Note: the PDK is modified. The flow below ran on ASAP7 with modified .lib files, in which the cells' delays, pin capacitances and power were randomly rescaled. The results are therefore not those of the original ASAP7. The other PDK files (.lef, .gds, wire RC) are unchanged.

[src/rtl/jk_drv_pkg.sv]
// Shared types and helpers for the JK excitation driver.
// Holds the controller state encoding, the inverted JK characteristic table
// and the wrapping up/down count rule used to pick the next bank state.
package jk_drv_pkg;

    // Controller states. The explicit encoding keeps the state register a
    // plain two-bit vector for downstream tools.
    typedef enum logic [1:0] {
        IDLE  = 2'd0,
        DRIVE = 2'd1,
        FAULT = 2'd2
    } state_t;

    // Inverted JK characteristic: given present Q and the wanted next Q,
    // return {J,K}. Don't-care terms are resolved to 0, so a cell is only
    // ever set or cleared, never toggled.
    function automatic logic [1:0] jk_excite(input logic q, input logic q_next);
        logic [1:0] jk;
        case ({q, q_next})
            2'b01:   jk = 2'b10;
            2'b10:   jk = 2'b01;
            default: jk = 2'b00;
        endcase
        return jk;
    endfunction

    // Modulo-(max+1) step: up wraps max -> 0, down wraps 0 -> max.
    function automatic int next_count(input int cnt, input logic up, input int max);
        int nxt;
        if (up) begin
            nxt = (cnt >= max) ? 0 : cnt + 1;
        end else begin
            nxt = (cnt <= 0) ? max : cnt - 1;
        end
        return nxt;
    endfunction

endpackage

[src/rtl/jk_excitation_driver.sv]
// Steps an external negedge-clocked JK flip-flop bank through a wrapping
// up/down count and checks the bank against the intended value.
// Latency: en at edge N, J/K valid N..N+1, check and step_done at N+1.
// Flow: at most one step per two cycles; en ignored in DRIVE/FAULT and
// while ff_rst is high.
// Ports: clk/rst (sync, active-low), en/up step request, clr_err fault
// exit, q_fb bank readback; j/k bank excitation, ff_rst bank reset,
// expected count, step_done pulse, sticky mismatch.
module jk_excitation_driver
    import jk_drv_pkg::*;
#(
    parameter int WIDTH     = 2,
    parameter int MAX_COUNT = 3
) (
    input  logic             clk,
    input  logic             rst,
    input  logic             en,
    input  logic             up,
    input  logic             clr_err,
    input  logic [WIDTH-1:0] q_fb,
    output logic [WIDTH-1:0] j,
    output logic [WIDTH-1:0] k,
    output logic             ff_rst,
    output logic [WIDTH-1:0] expected,
    output logic             step_done,
    output logic             mismatch
);

    state_t           state;
    logic [WIDTH-1:0] target;
    logic [WIDTH-1:0] step_tgt;
    logic [WIDTH-1:0] j_nxt;
    logic [WIDTH-1:0] k_nxt;
    logic             q_out_of_range;

    // Next count the bank should move to if a step is accepted now.
    assign step_tgt = WIDTH'(next_count(int'(expected), up, MAX_COUNT));

    // A bank value beyond the terminal count cannot be adopted as the
    // count on resync; the bank is reset instead.
    assign q_out_of_range = (int'(q_fb) > MAX_COUNT);

    // Excitation is derived from the live bank Q, not from expected, so the
    // step lands on target even if the bank disagrees with our bookkeeping.
    for (genvar gi = 0; gi < WIDTH; gi++) begin : g_excite
        logic [1:0] jk_bit;
        assign jk_bit    = jk_excite(q_fb[gi], step_tgt[gi]);
        assign j_nxt[gi] = jk_bit[1];
        assign k_nxt[gi] = jk_bit[0];
    end

    always_ff @(posedge clk) begin
        if (!rst) begin
            state     <= IDLE;
            j         <= '0;
            k         <= '0;
            target    <= '0;
            expected  <= '0;
            step_done <= 1'b0;
            mismatch  <= 1'b0;
            ff_rst    <= 1'b1;
        end else begin
            // J/K are only non-zero for the single DRIVE cycle; every other
            // cycle the bank holds.
            j         <= '0;
            k         <= '0;
            step_done <= 1'b0;
            ff_rst    <= 1'b0;

            case (state)
                IDLE: begin
                    // ff_rst still high means the bank is held in reset for
                    // this cycle, so a step would be lost.
                    if (en && !ff_rst) begin
                        j      <= j_nxt;
                        k      <= k_nxt;
                        target <= step_tgt;
                        state  <= DRIVE;
                    end
                end

                DRIVE: begin
                    // The bank moved on the falling edge mid-cycle; q_fb is
                    // the post-step value here.
                    expected  <= target;
                    step_done <= 1'b1;
                    if (q_fb == target) begin
                        state <= IDLE;
                    end else begin
                        mismatch <= 1'b1;
                        state    <= FAULT;
                    end
                end

                FAULT: begin
                    // en is dropped here, including when it coincides with
                    // clr_err.
                    if (clr_err) begin
                        mismatch <= 1'b0;
                        state    <= IDLE;
                        if (q_out_of_range) begin
                            expected <= '0;
                            ff_rst   <= 1'b1;
                        end else begin
                            expected <= q_fb;
                        end
                    end
                end

                default: begin
                    state <= IDLE;
                end
            endcase
        end
    end

endmodule

[config.mk]
export PLATFORM = asap7
export DESIGN_NAME = jk_excitation_driver
export DESIGN_NICKNAME = d
export VERILOG_FILES = /design/src/rtl/jk_drv_pkg.sv /design/src/rtl/jk_excitation_driver.sv
export SDC_FILE = /design/constraint.sdc
export NUM_CORES = 1
export LEC_CHECK = 0
export CAP_MARGIN = 10
export CELL_PAD_IN_SITES_DETAIL_PLACEMENT = 0
export CELL_PAD_IN_SITES_GLOBAL_PLACEMENT = 1
export CORE_MARGIN = 1.2
export CORE_UTILIZATION = 40
export CORNER = TC
export DETAILED_ROUTE_END_ITERATION = 8
export DONT_BUFFER_PORTS = 1
export GPL_ROUTABILITY_DRIVEN = 0
export PLACE_DENSITY = 0.75
export RECOVER_POWER = 50
export SYNTH_ARGS = -nofsm -noshare
export SYNTH_HDL_FRONTEND = slang
export SYNTH_SLANG_ARGS = --single-unit
export TC_NLDM_LIB_FILES = /design/modified/asap7sc7p5t_AO_RVT_TT_nldm_211120.lib /design/modified/asap7sc7p5t_INVBUF_RVT_TT_nldm_220122.lib /design/modified/asap7sc7p5t_OA_RVT_TT_nldm_211120.lib /design/modified/asap7sc7p5t_SIMPLE_RVT_TT_nldm_211120.lib /design/modified/asap7sc7p5t_SEQ_RVT_TT_nldm_220123.lib
[constraint.sdc]
# times in ps, capacitances in fF
create_clock -name clk -period 650 [get_ports clk]
set_clock_uncertainty 15 [all_clocks]
set_input_delay 130 -clock clk [delete_from_list [all_inputs] [get_ports clk]]
set_output_delay 130 -clock clk [all_outputs]
set_load 2 [all_outputs]
[asap7_excerpts/config.mk]
# From asap7/config.mk (excerpt)
# A value set with ?= is a default, which the design's own settings replace.
export DONT_USE_CELLS          = *x1p*_ASAP7* *xp*_ASAP7*
export DONT_USE_CELLS          += SDF* ICG*
export IO_PLACER_H             ?= M4
export IO_PLACER_V             ?= M5
export PLACE_DENSITY ?= 0.60
export MIN_ROUTING_LAYER       ?= M2
export MIN_CLK_ROUTING_LAYER   ?= M4
export MAX_ROUTING_LAYER       ?= M7
[asap7_excerpts/tech.lef]
# From asap7/lef/asap7_tech_1x_201209.lef (excerpt)
LAYER M2
  TYPE ROUTING ;
  DIRECTION HORIZONTAL ;
  WIDTH 0.018 ;
  PITCH 0.045 0.036 ;
END M2
LAYER M3
  TYPE ROUTING ;
  DIRECTION VERTICAL ;
  PITCH 0.036 ;
  WIDTH 0.018 ;
END M3
LAYER M4
  TYPE ROUTING ;
  DIRECTION HORIZONTAL ;
  PITCH 0.048 ;
  WIDTH 0.024 ;
END M4
LAYER M5
  TYPE ROUTING ;
  DIRECTION VERTICAL ;
  PITCH 0.048 ;
  WIDTH 0.024 ;
END M5
LAYER M6
  TYPE ROUTING ;
  DIRECTION HORIZONTAL ;
  PITCH 0.064 ;
  WIDTH 0.032 ;
END M6
LAYER M7
  TYPE ROUTING ;
  DIRECTION VERTICAL ;
  PITCH 0.064 ;
  WIDTH 0.032 ;
  TYPE ROUTING ;
  DIRECTION VERTICAL ;
END M7
# From asap7/lef/asap7sc7p5t_28_R_1x_220121a.lef (excerpt)
SITE asap7sc7p5t
  CLASS CORE ;
  SIZE 0.054 BY 0.270 ;
END asap7sc7p5t
[asap7_excerpts/setRC.tcl]
# From asap7/setRC.tcl (excerpt)
# kohm/um and fF/um, for estimates until the routed wires are extracted.
set_layer_rc -layer M2 -resistance 4.62311E-02 -capacitance 1.84542E-01
set_layer_rc -layer M3 -resistance 3.63251E-02 -capacitance 1.53955E-01
set_layer_rc -layer M4 -resistance 2.03083E-02 -capacitance 1.89434E-01
set_layer_rc -layer M5 -resistance 1.93005E-02 -capacitance 1.71593E-01
set_layer_rc -layer M6 -resistance 1.18619E-02 -capacitance 1.76146E-01
set_layer_rc -layer M7 -resistance 1.25311E-02 -capacitance 1.47030E-01
set_wire_rc -signal -resistance 3.23151E-02 -capacitance 1.73323E-01
set_wire_rc -clock -resistance 5.13971E-02 -capacitance 1.44549E-01
[asap7_excerpts/modified/cells.lib]
/* Modified .lib (not the original ASAP7 values) */
/* Excerpt of the modified library that the flow read. Cells: for some kinds of gate, the type with
   the most total area after synthesis of run 1. It also covers part of the worst setup path after
   synthesis of run 1. Delay tables are given for some arcs of that path, cut to the rows and
   columns near its slews and loads. Of an arc's conditions, only those that set its delay on the
   path are kept. The other tables are samples, cut to their first index points. Units and nominal
   conditions, the same in each file, are given once. Other cells, attributes and tables are
   omitted. */
/* /design/modified/asap7sc7p5t_AO_RVT_TT_nldm_211120.lib (modified) */
library (asap7sc7p5t_AO_RVT_TT_nldm_211120) {
  delay_model : table_lookup;
  capacitive_load_unit (1,ff);
  leakage_power_unit : "1pW";
  time_unit : "1ps";
  voltage_unit : "1V";
  input_threshold_pct_fall : 50;
  input_threshold_pct_rise : 50;
  nom_voltage : 0.7;
  output_threshold_pct_fall : 50;
  output_threshold_pct_rise : 50;
  slew_lower_threshold_pct_fall : 10;
  slew_lower_threshold_pct_rise : 10;
  slew_upper_threshold_pct_fall : 90;
  slew_upper_threshold_pct_rise : 90;
  lu_table_template (delay_template_7x7_x1) {
    variable_1 : input_net_transition;
    variable_2 : total_output_net_capacitance;
  }
  cell (AO21x1_ASAP7_75t_R) {
    area : 0.08748;
    leakage_power () {
      value : 44.8932;
    }
    pin (Y) {
      direction : output;
      function : "(A1 * A2) + (B)";
      max_capacitance : 46.08;
      timing () {
        related_pin : "A1";
        timing_sense : positive_unate;
        timing_type : combinational;
        cell_rise (delay_template_7x7_x1) {
          index_1 ("5, 10");
          index_2 ("0.72, 1.44");
          values ( \
            "17.5016, 20.9368", \
            "18.6646, 22.098" \
          );
        }
      }
    }
    pin (A1) {
      direction : input;
      capacitance : 0.417019;
    }
    pin (A2) {
      direction : input;
      capacitance : 0.427515;
    }
    pin (B) {
      direction : input;
      capacitance : 0.428053;
    }
  }
}
/* /design/modified/asap7sc7p5t_INVBUF_RVT_TT_nldm_220122.lib (modified) */
library (asap7sc7p5t_INVBUF_RVT_TT_nldm_211120) {
  lu_table_template (delay_template_7x7_x1) {
    variable_1 : input_net_transition;
    variable_2 : total_output_net_capacitance;
  }
  power_lut_template (power_template_7x7_x1) {
    variable_1 : input_transition_time;
    variable_2 : total_output_net_capacitance;
  }
  cell (BUFx6f_ASAP7_75t_R) {
    area : 0.1458;
    leakage_power () {
      value : 167.802;
    }
    pin (Y) {
      direction : output;
      function : "A";
      max_capacitance : 184.32;
      timing () {
        related_pin : "A";
        timing_sense : positive_unate;
        timing_type : combinational;
        cell_fall (delay_template_7x7_x1) {
          index_1 ("10, 20, 40");
          index_2 ("2.88, 5.76");
          values ( \
            "24.4064, 27.512", \
            "29.3394, 32.4009", \
            "37.6377, 40.8512" \
          );
        }
      }
      internal_power () {
        related_pin : "A";
        rise_power (power_template_7x7_x1) {
          index_1 ("5, 10, 20");
          index_2 ("2.88, 5.76, 11.52");
          values ( \
            "0.846215, 0.884548, 0.922779", \
            "0.828795, 0.864374, 0.90305", \
            "0.804393, 0.834047, 0.867239" \
          );
        }
      }
    }
    pin (A) {
      direction : input;
      capacitance : 0.998382;
    }
  }
  cell (INVx1_ASAP7_75t_R) {
    area : 0.04374;
    leakage_power () {
      value : 36.8343;
    }
    pin (Y) {
      direction : output;
      function : "!A";
      max_capacitance : 46.08;
      timing () {
        related_pin : "A";
        timing_sense : negative_unate;
        timing_type : combinational;
        cell_fall (delay_template_7x7_x1) {
          index_1 ("5, 10");
          index_2 ("1.44, 2.88");
          values ( \
            "7.47264, 11.6395", \
            "9.04204, 13.2048" \
          );
        }
      }
      internal_power () {
        related_pin : "A";
        rise_power (power_template_7x7_x1) {
          index_1 ("5, 10");
          index_2 ("0.72, 1.44, 2.88");
          values ( \
            "0.155617, 0.159689, 0.16244", \
            "0.148783, 0.152625, 0.153801" \
          );
        }
      }
    }
    pin (A) {
      direction : input;
      capacitance : 0.52074;
    }
  }
}
/* /design/modified/asap7sc7p5t_OA_RVT_TT_nldm_211120.lib (modified) */
library (asap7sc7p5t_OA_RVT_TT_nldm_211120) {
  lu_table_template (delay_template_7x7_x1) {
    variable_1 : input_net_transition;
    variable_2 : total_output_net_capacitance;
  }
  cell (OA211x2_ASAP7_75t_R) {
    area : 0.11664;
    leakage_power () {
      value : 60.2095;
    }
    pin (Y) {
      direction : output;
      function : "(A1 * B * C) + (A2 * B * C)";
      max_capacitance : 92.16;
      timing () {
        related_pin : "B";
        timing_sense : positive_unate;
        timing_type : combinational;
        when : "(A1 * A2 * C)";
        cell_fall (delay_template_7x7_x1) {
          index_1 ("10, 20");
          index_2 ("1.44, 2.88, 5.76");
          values ( \
            "55.6215, 61.7259, 71.3751", \
            "60.6051, 66.6801, 76.3947" \
          );
        }
      }
    }
    pin (A1) {
      direction : input;
      capacitance : 0.385593;
    }
    pin (A2) {
      direction : input;
      capacitance : 0.408357;
    }
    pin (B) {
      direction : input;
      capacitance : 0.311111;
    }
    pin (C) {
      direction : input;
      capacitance : 0.319519;
    }
  }
}
/* /design/modified/asap7sc7p5t_SIMPLE_RVT_TT_nldm_211120.lib (modified) */
library (asap7sc7p5t_SIMPLE_RVT_TT_nldm_211120) {
  lu_table_template (delay_template_7x7_x1) {
    variable_1 : input_net_transition;
    variable_2 : total_output_net_capacitance;
  }
  cell (AND3x1_ASAP7_75t_R) {
    area : 0.08748;
    leakage_power () {
      value : 42.3192;
    }
    pin (Y) {
      direction : output;
      function : "(A * B * C)";
      max_capacitance : 46.08;
      timing () {
        related_pin : "A";
        timing_sense : positive_unate;
        timing_type : combinational;
        cell_rise (delay_template_7x7_x1) {
          index_1 ("5, 10");
          index_2 ("0.72, 1.44, 2.88");
          values ( \
            "21.4651, 25.1719, 31.5111", \
            "22.735, 26.4881, 32.7545" \
          );
        }
      }
    }
    pin (A) {
      direction : input;
      capacitance : 0.501292;
    }
    pin (B) {
      direction : input;
      capacitance : 0.470063;
    }
    pin (C) {
      direction : input;
      capacitance : 0.469446;
    }
  }
  cell (NAND2x1_ASAP7_75t_R) {
    area : 0.08748;
    leakage_power () {
      value : 48.3548;
    }
    pin (Y) {
      direction : output;
      function : "(!A) + (!B)";
      max_capacitance : 46.08;
      timing () {
        related_pin : "A";
        timing_sense : negative_unate;
        timing_type : combinational;
        cell_rise (delay_template_7x7_x1) {
          index_1 ("5, 10");
          index_2 ("0.72, 1.44, 2.88");
          values ( \
            "12.8676, 16.5432, 23.7123", \
            "14.9947, 18.791, 25.9361" \
          );
        }
      }
    }
    pin (A) {
      direction : input;
      capacitance : 1.0694;
    }
    pin (B) {
      direction : input;
      capacitance : 1.06956;
    }
  }
  cell (OR3x1_ASAP7_75t_R) {
    area : 0.08748;
    leakage_power () {
      value : 49.3933;
    }
    pin (Y) {
      direction : output;
      function : "(A) + (B) + (C)";
      max_capacitance : 46.08;
      timing () {
        related_pin : "B";
        timing_sense : positive_unate;
        timing_type : combinational;
        cell_fall (delay_template_7x7_x1) {
          index_1 ("10, 20");
          index_2 ("0.72, 1.44, 2.88");
          values ( \
            "37.4275, 42.1246, 49.9031", \
            "40.5656, 45.2647, 53.0388" \
          );
        }
      }
    }
    pin (A) {
      direction : input;
      capacitance : 0.479122;
    }
    pin (B) {
      direction : input;
      capacitance : 0.44798;
    }
    pin (C) {
      direction : input;
      capacitance : 0.448212;
    }
  }
  cell (XNOR2x2_ASAP7_75t_R) {
    area : 0.16038;
    leakage_power () {
      value : 134.826;
    }
    pin (Y) {
      direction : output;
      function : "(A * B) + (!A * !B)";
      max_capacitance : 92.16;
      timing () {
        related_pin : "A";
        timing_sense : positive_unate;
        timing_type : combinational;
        when : "B";
        cell_rise (delay_template_7x7_x1) {
          index_1 ("5, 10");
          index_2 ("1.44, 2.88");
          values ( \
            "19.8862, 23.2423", \
            "20.9348, 24.2904" \
          );
        }
      }
    }
    pin (A) {
      direction : input;
      capacitance : 0.933749;
    }
    pin (B) {
      direction : input;
      capacitance : 0.902734;
    }
  }
}
/* /design/modified/asap7sc7p5t_SEQ_RVT_TT_nldm_220123.lib (modified) */
library (asap7sc7p5t_SEQ_RVT_TT_nldm_220123) {
  lu_table_template (delay_template_7x7) {
    variable_1 : input_net_transition;
    variable_2 : total_output_net_capacitance;
  }
  power_lut_template (passive_power_template_7x1) {
    variable_1 : input_transition_time;
  }
  cell (DFFHQNx1_ASAP7_75t_R) {
    area : 0.2916;
    leakage_power () {
      value : 80.4079;
    }
    pin (QN) {
      direction : output;
      function : "IQN";
      max_capacitance : 46.08;
      timing () {
        related_pin : "CLK";
        timing_sense : non_unate;
        timing_type : rising_edge;
        cell_rise (delay_template_7x7) {
          index_1 ("5, 10, 20");
          index_2 ("0.72, 1.44");
          values ( \
            "70.3284, 77.6377", \
            "72.9169, 80.2345", \
            "77.8044, 85.1241" \
          );
        }
      }
    }
    pin (CLK) {
      direction : input;
      capacitance : 0.507968;
      internal_power () {
        when : "(!D * !QN)";
        fall_power (passive_power_template_7x1) {
          index_1 ("5, 10");
          values ( \
            "0.52793, 0.524773" \
          );
        }
      }
    }
    pin (D) {
      direction : input;
      capacitance : 0.59794;
    }
    ff (IQN,IQNN) {
      clocked_on : "CLK";
      next_state : "!D";
    }
  }
}
(results with the modified .lib)
Use of the excerpt's cells after synthesis of run 1
cells by type
  cell                          count  area (um^2)
  DFFHQNx1                      13     3.791
  BUFx6f                        5      0.729
  INVx1                         16     0.700
  XNOR2x2                       4      0.642
  AND3x1                        7      0.612
  OA211x2                       5      0.583
  NAND2x1                       4      0.350
  AO21x1                        3      0.262
  OR3x1                         3      0.262
  types not in the excerpt (5)  10     0.919
  all cells                     70     8.850

Worst setup path after synthesis of run 1, arc by arc
Ideal clock, no wire load.

start of the path
  kind = input-to-reg
  input arrival = 130.0 ps

arc by arc
  cell     arc      edges         slew at the input (ps)  fanout  load (fF)  cell delay (ps)  output arrival (ps)
  INVx1    A to Y   rise to fall  0.0                     4       1.82       7.0              137.0
  OA21x2   A2 to Y  fall to fall  11.9                    1       0.45       35.2             172.2
  OR3x1    B to Y   fall to fall  13.0                    1       0.31       35.7             207.9
  OA211x2  B to Y   fall to fall  12.2                    1       1.00       54.8             262.7
  BUFx6f   A to Y   fall to fall  21.3                    1       0.59       27.4             290.1

end of the path
  arrival time = 290.1 ps
  data required time = 626.8 ps
  slack = 336.7 ps

(results with the modified .lib)
==> results of run 1 <==
-- path summary, 6_finish.rpt --
path | start | end | slack [ps]
setup reg to reg | state[1]$_SDFFE_PN0P_ | expected[0]$_SDFFE_PN0P_ | 352
setup / recovery | expected[0]$_SDFFE_PN0P_ | expected[0] | 318
hold reg to reg | expected[0]$_SDFFE_PN0P_ | j[0]$_SDFF_PN0_ | 74
hold / removal | rst | ff_rst$_DFF_P_ | 31
-- layout by cell type, fill, tap and decap left out --
cell type / count
INVx3: 2
NAND2x1: 4
AND3x1: 7
OR3x1: 3
AND4x1: 1
AO21x1: 3
AND2x2: 2
BUFx2: 3
DFFHQNx1: 13
OA21x2: 4
OA211x2: 5
XNOR2x2: 4
INVx1: 17
-- power by group --
| group | internal, mW | leakage, nW | switching [mW] |
|---|---|---|---|
| Combinational | 0.00466 | 2.09 | 0.00251 |
| Sequential | 0.0228 | 1.01 | 0.000921 |
| Clock | 0.00834 | 0.102 | 0.00753 |
| Total | 0.0358 | 3.21 | 0.0110 |
-- state kept, by name, indices dropped and copies added, names as in the netlist --
| signal | flops |
|---|---|
| step_done | 1 |
| k | 2 |
| target | 2 |
| expected | 2 |
| ff_rst | 1 |
| j | 2 |
| state | 2 |
| mismatch | 1 |
-- area by class of cell --
class	instances	area [µm²]	area share [%]
Clock inverter	1	0.0437	0.474
Inverter	18	0.846	9.16
Tap cell	32	0.933	10.1
Sequential cell	13	3.79	41.1
Clock buffer	3	0.219	2.37
Multi-Input combinational cell	33	3.40	36.8
-- logic make-up (layout without fill, tap and decap cells) --
kind of cell / Yosys count / after routing / share of synthesized area [%]
DFF: 13 / 13 / 42.8
xor gates and xnor gates: 4 / 4 / 7.25
AOI/OAI and AO/OA: 12 / 12 / 14.2
buffers and inverters: 24 / 22 / 18.6
and+or+nand+nor: 17 / 17 / 17.1
-- stage by stage --
step	worst slack [ps]	hold slack (ps)
after CTS	314	29.2
after floorplan	337	74.5
final	318	31.3
after global placement	357	81.9
after detailed placement	356	82.3
after global routing	306	25.2
-- routing by layer --
layer	global-route usage, %	routed length (µm)	part of all wire, %
M7	0	0	0
M5	2.48	9	7.0
M2	6.70	49	38
M6	0	0	0
M4	2.67	19	15
M3	5.39	50	39
==> summary.md, run 1 <==
| Metric | Value |
|---|---|
| Final #Nets | `76` |
| Final HPWL DP | `104 µm` |
| Core Region | `20.1 µm²` |
| First-pass GRT wire length | `206 µm` |
| Total number of vias | `494` |
| Share of layout cells above drive strength 1 | `29.4%` |
| Total of max-cap violations | `0` |
| Synth cell count leaders | `INVx1, DFFHQNx1, AND3x1` |
| Crit. path cell count | `1` |
| Crit path max fanout | `5` |
| Post-CTS Setup Bufs | `0` |
| Warnings, synthesis | `1` |
| Final instance area | `9.23 µm²` |
| Async S/R FF share, synth | `0%` |
| Final setup violation count | `0` |
| Starting DRT DRC Count | `24` |
| GRT overflow | `0` |
| Ant. Diodes | `0` |
| Initial DRT Pass Iterations | `2` |
| Synth cell types | `14` |
| Worst setup SP type | `flip-flop` |
| PD cells | `5070 nW/µm²` |
| CTS sink cnt | `13` |
| TritonCTS buffer count | `3` |
| Synth area leaders | `DFFHQNx1, BUFx6f, INVx1, XNOR2x2, AND3x1` |
| H-tree levels | `1` |
| Non-filler instance count after layout | `100` |
| Worst EP required | `505 ps` |
| Cell area after synthesis | `8.85 µm²` |
| CP arrival | `187 ps` |
| Delay-heaviest family, CP | `flip-flops` |
| Sequential share of the synthesized area | `42.8%` |
| PostCTS Resize Cnt | `0` |
| Slew @ Worst Pin | `122 ps` |
| Crit-path cells | `INVx3` |
| Most frequent cell after synthesis | `INVx1` |
| Synth top area share | `42.8%` |
| Worst path bufs/invs | `1` |
| Yosys reg bits | `13` |
| Max Root-Sink Buffers | `2` |
| I/O Buffers | `0` |
| Die X | `7.10 µm` |
| Placed inst area | `8.98 µm²` |
| CP max-delay cell | `DFFHQNx1` |
| Die Y-Extent | `7.10 µm` |
| # rows | `16` |
| Worst Path Class, Setup | `flip-flop to output pin` |
| Fmax | `3010 MHz` |
| Root Driver | `BUFx2` |
| Worst r2r path cells | `3` |
| DRC violations left | `0` |
| Slew Limit Headroom | `61.8%` |
| RSZ-0062 raised after global routing | `false` |
| VDD IR max | `1.55 mV` |
| Setup TNS | `0 ps` |
| Tot Pwr | `46.8 µW` |
| Final core occ | `46.0%` |
| Worst-path clk slew | `33 ps` |
| Io pins | `16` |
| Fin crit share | `51.1%` |
| Mapped Cells | `70` |
| Detailed Route WL | `129 µm` |
| CP endpoint kind | `output pin` |
| LEAKAGE | `3.21 nW` |
| Slew Limit Fails | `0` |
| Hold buffer count at cts | `0` |
| Area Overhead vs Synth | `4.28%` |
| Fill cells | `116` |
| Via-to-Cell Ratio | `4.94` |
| Total Routing Usage GR | `3.43%` |
| Largest net degree at the start of global routing | `12` |
| Post-route minimum period | `332 ps` |
| DP Cell Count | `96` |
| Cells on Worst Hold Path | `1` |
| Synthesized area per cell | `0.126 µm²` |
| Largest area contributor in the netlist | `DFFHQNx1` |
| Status | `complete, no violations` |
| Worst skew pair latency | `58 ps` |
| Vias in the first global route | `461` |
| Final Hold Vio Count | `0` |
| Initial Utilization | `44.1%` |
| CP peak stage delay | `104 ps` |
| Routed length per instance | `1.29 µm` |
| Final antenna-violating net count | `0` |
| Syn Nets | `77` |
| Die area | `50.5 µm²` |
| Main flop type after synthesis | `DFFHQNx1` |
| CTS tree | `built` |
| Worst hold path class | `input pin to flip-flop` |
No activity file was read; power rests on OpenSTA's default activity.
==> run 2: changes to the inputs <==
--- a/config.mk
+++ b/config.mk
@@ -5,9 +5,11 @@
 export SDC_FILE = /design/constraint.sdc
 export NUM_CORES = 1
 export LEC_CHECK = 0
+export ABC_AREA = 1
 export CAP_MARGIN = 10
 export CELL_PAD_IN_SITES_DETAIL_PLACEMENT = 0
 export CELL_PAD_IN_SITES_GLOBAL_PLACEMENT = 1
+export CORE_ASPECT_RATIO = 1.4
 export CORE_MARGIN = 1.2
 export CORE_UTILIZATION = 40
 export CORNER = TC
==> constraint.sdc (replaced) <==
# times in ps, capacitances in fF
create_clock -name clk -period 325 [get_ports clk]
set_clock_uncertainty 15 [all_clocks]
set_input_delay 65 -clock clk [delete_from_list [all_inputs] [get_ports clk]]
set_output_delay 65 -clock clk [all_outputs]
set_load 2 [all_outputs]
(results with the modified .lib)
==> run 2 against run 1 <==
- critical endpoint unchanged
- final area is 20% higher
- clock-buffer cell count is the same
- sequential share of layout area shrank 6.7 points
- synthesized cell count up 1.4%
- sequential power grew 100%
- worst setup slack lost 270 ps
- combinational power grew to 2.8 times the previous value
- global-route usage is 0.36 points higher
- first-iteration DRC count is 67% lower
- via count grew 8.7%
==> summary.md, run 2 <==
| Metric | Value |
|---|---|
| Die area | `53.4 µm² (was 50.5 µm²)` |
| Top routing layer in use | `M5 (unchanged)` |
| Final Hold Vio Count | `0 (unchanged)` |
| Worst EP required | `245 ps (was 505 ps)` |
| Root Driver | `BUFx2 (unchanged)` |
| Warnings, synthesis | `1 (unchanged)` |
| Cell Int Power | `74.5 µW (was 35.8 µW)` |
| Synth area leaders | `DFFHQNx1, AOI21x1, INVx1, XOR2x2, AND3x4 (was DFFHQNx1, BUFx6f, INVx1, XNOR2x2, AND3x1)` |
| First-pass GRT wire length | `245 µm (was 206 µm)` |
| Final setup violation count | `0 (unchanged)` |
| Clock Power Share | `32.1% (was 33.9%)` |
| CP max-delay cell | `DFFHQNx1 (unchanged)` |
| Share of layout cells above drive strength 1 | `28.2% (was 29.4%)` |
| Hold_sp | `clr_err (was rst)` |
| Most frequent cell after synthesis | `INVx1 (unchanged)` |
| Synthesized area per cell | `0.134 µm² (was 0.126 µm²)` |
| Fmax | `3600 MHz` |
| TritonCTS buffer count | `3 (unchanged)` |
| Final antenna-violating net count | `0 (unchanged)` |
| Worst path bufs/invs | `1 (unchanged)` |
| DRC violations left | `0 (unchanged)` |
| R2r endpoint | `j[0]$_SDFF_PN0_ (was expected[0]$_SDFFE_PN0P_)` |
| I/O Buffers | `0 (unchanged)` |
| Register Area | `3.79 µm² (unchanged)` |
| Sw frac | `26.1% (was 23.4%)` |
| Starting DRT DRC Count | `8 (was 24)` |
| GRT overflow | `0 (unchanged)` |
| Worst hold path class | `input pin to flip-flop (unchanged)` |
| WL M2 | `46 µm (was 49 µm)` |
| WL M3 | `71 µm (was 50 µm)` |
| Placed inst area | `10.4 µm² (was 8.98 µm²)` |
| Final HPWL DP | `115 µm (was 104 µm)` |
| Synth cell count leaders | `INVx1, DFFHQNx1, AOI21x1 (was INVx1, DFFHQNx1, AND3x1)` |
| Worst r2r path cells | `3 (unchanged)` |
| Gate power share | `20.1% (was 15.3%)` |
| Reg power frac | `47.8% (was 50.7%)` |
| Main flop type after synthesis | `DFFHQNx1 (unchanged)` |
| Yosys reg bits | `13 (unchanged)` |
| Final #Nets | `86 (was 76)` |
| Worst skew pair latency | `58 ps (about the same)` |
| CP peak stage delay | `106 ps (was 104 ps)` |
| Sw power | `26.3 µW (was 11.0 µW)` |
| Area of the multi-input gates | `4.62 µm² (was 3.40 µm²)` |
| Routed length per instance | `1.22 µm (was 1.29 µm)` |
| Setup TNS | `0 ps (unchanged)` |
| Total Routing Usage GR | `3.80% (was 3.43%)` |
| CP arrival | `198 ps (was 187 ps)` |
| Worst Path Class, Setup | `flip-flop to output pin (unchanged)` |
| Reg-to-Reg Start | `state[1]$_SDFFE_PN0P_ (unchanged)` |
| Total number of vias | `537 (was 494)` |
| Total of max-cap violations | `0 (unchanged)` |
| Setup crit start | `expected[0]$_SDFFE_PN0P_ (unchanged)` |
| Largest net degree at the start of global routing | `8 (was 12)` |
| Die Y-Extent | `8.18 µm (was 7.10 µm)` |
| VDD IR max | `2.08 mV (was 1.55 mV)` |
| Fin crit share | `85.5%` |
| Cell area after synthesis | `9.54 µm² (was 8.85 µm²)` |
| Io pins | `16 (unchanged)` |
| Mapped Cells | `71 (was 70)` |
| Max Root-Sink Buffers | `2 (unchanged)` |
| CTS sink cnt | `13 (unchanged)` |
| Area Overhead vs Synth | `15.8% (was 4.28%)` |
| Final instance area | `11.0 µm² (was 9.23 µm²)` |
| Worst Hold End | `expected[0]$_SDFFE_PN0P_ (was ff_rst$_DFF_P_)` |
| Most common cell after layout, fill and taps aside | `INVx1 (unchanged)` |
| Post-CTS Setup Bufs | `0 (unchanged)` |
| LEAKAGE | `3.61 nW (was 3.21 nW)` |
| Crit-path cells | `INVx1 (was INVx3)` |
| CP endpoint kind | `output pin (unchanged)` |
| Detailed Route WL | `144 µm (was 129 µm)` |
| Via-to-Cell Ratio | `4.55 (was 4.94)` |
| Status | `complete, no violations (unchanged)` |
| Fill cells | `131 (was 116)` |
| RSZ-0062 raised after global routing | `false (unchanged)` |
| Initial DRT Pass Iterations | `2 (unchanged)` |
| Slew @ Worst Pin | `86.7 ps (was 122 ps)` |
| Async S/R FF share, synth | `0% (unchanged)` |
| Syn Nets | `78 (was 77)` |
| Ant. Diodes | `0 (unchanged)` |
| CTS tree | `built (unchanged)` |
| Worst-path clk slew | `35 ps (was 33 ps)` |
| Initial Utilization | `43.6% (was 44.1%)` |
| Delay-heaviest family, CP | `flip-flops (unchanged)` |
| Worst setup SP type | `flip-flop (unchanged)` |
| # rows | `20 (was 16)` |
| Cells on Worst Hold Path | `4 (was 1)` |
| Synth top area share | `39.8% (was 42.8%)` |
| Crit path max fanout | `4 (was 5)` |
| Largest area contributor in the netlist | `DFFHQNx1 (unchanged)` |
| Vias in the first global route | `553 (was 461)` |
| Setup slack, reg-to-reg | `60 ps (was 352 ps)` |
| Slew Limit Fails | `0 (unchanged)` |
| Slew Limit Headroom | `72.9% (was 61.8%)` |
| Synth cell types | `17 (was 14)` |
| Core Region | `21.9 µm² (was 20.1 µm²)` |
| Die X | `6.53 µm (was 7.10 µm)` |
| Most frequent cells in the layout | `INVx1, DFFHQNx1, AOI21x1 (was INVx1, DFFHQNx1, AND3x1)` |
| Routed wl M4 | `12 µm (was 19 µm)` |
| Post-route minimum period | `278 ps` |
| PD cells | `9130 nW/µm² (was 5070 nW/µm²)` |
| Sequential share of the synthesized area | `39.8% (was 42.8%)` |
| H-tree levels | `1 (unchanged)` |
run 2: changes by cell type after synthesis, moves of 3 or more:
cell     delta
OA21x2      -4
INVx1       +3
XNOR2x2     -3
AOI21x1    +12
BUFx6f      -3
XOR2x2      +4
AND3x4      +3
OA211x2     -5
AND3x1      -3
OR3x1       -3
run 2: worst max-delay path by stage:
stage                      end  slack [ps]  depth (start not counted)
6_report           expected[0]          47                          1
3_5_place_dp   j[0]$_SDFF_PN0_          59                          3
4_1_cts            expected[0]          43                          1
2_1_floorplan  j[0]$_SDFF_PN0_          76                          4
3_3_place_gp   k[0]$_SDFF_PN0_          61                          3
5_1_grt            expected[0]          34                          1
run 2: cell families (layout without fill, tap and decap cells):
kind of cell           Yosys count  in the layout  synth area share (%)
AO/OA/AOI/OAI                   16             16                  19.9
flip-flops                      13             13                  39.8
buffers and inverters           21             28                  11.8
AND/OR/NAND/NOR                 16             16                  20.2
XOR/XNOR                         5              5                  8.41
run 2: timing repair:
| item | 4_1_cts | 5_1_grt |
|---|---|---|
| hold endpoints to repair | 12 | 1 |
| resized for setup | 0 | 0 |
| setup endpoints to repair | 0 | 0 |
| hold buffers | 4 | 1 |
run 2: final cells by class:
class | instances | share of cell area, %
well taps | 40 | 10.6
multi-input cells | 37 | 41.9
repair buffers | 5 | 3.30
flip-flops and latches | 13 | 34.3
clock buffers | 3 | 1.98
inverters | 19 | 7.53
clock inverters | 1 | 0.396
run 2: metrics by stage:
stage               util [%]  hold slack (ps)  instances  setup WS (ps)  total power, mW
floorplan                  -             48.6         71           75.7           0.0684
global placement        47.6             49.9        109           60.9           0.0686
global route            50.5             3.75        118           33.6            0.105
finish                  50.5             9.16        118           47.2            0.101
detailed placement      47.6             49.6        109           59.2           0.0686
CTS                     50.1             3.45        117           43.0            0.101
run 2: power groups by stage:
| stage | Clock (mW) | Sequential (mW) | Combinational (mW) |
|---|---|---|---|
| 2_1_floorplan | 0 | 0.0497 | 0.0187 |
| 4_1_cts | 0.0329 | 0.0482 | 0.0203 |
| 5_1_grt | 0.0355 | 0.0483 | 0.0214 |
| 3_3_place_gp | 0 | 0.0501 | 0.0185 |
| 6_report | 0.0324 | 0.0482 | 0.0203 |
| 3_5_place_dp | 0 | 0.0501 | 0.0185 |
run 2: routing by layer:
metal,global-route usage (%),vias to the layer above
M7,0,-
M6,0,0
M5,3.01,0
M4,1.99,16
M3,7.39,26
M2,6.38,266
M1,-,229
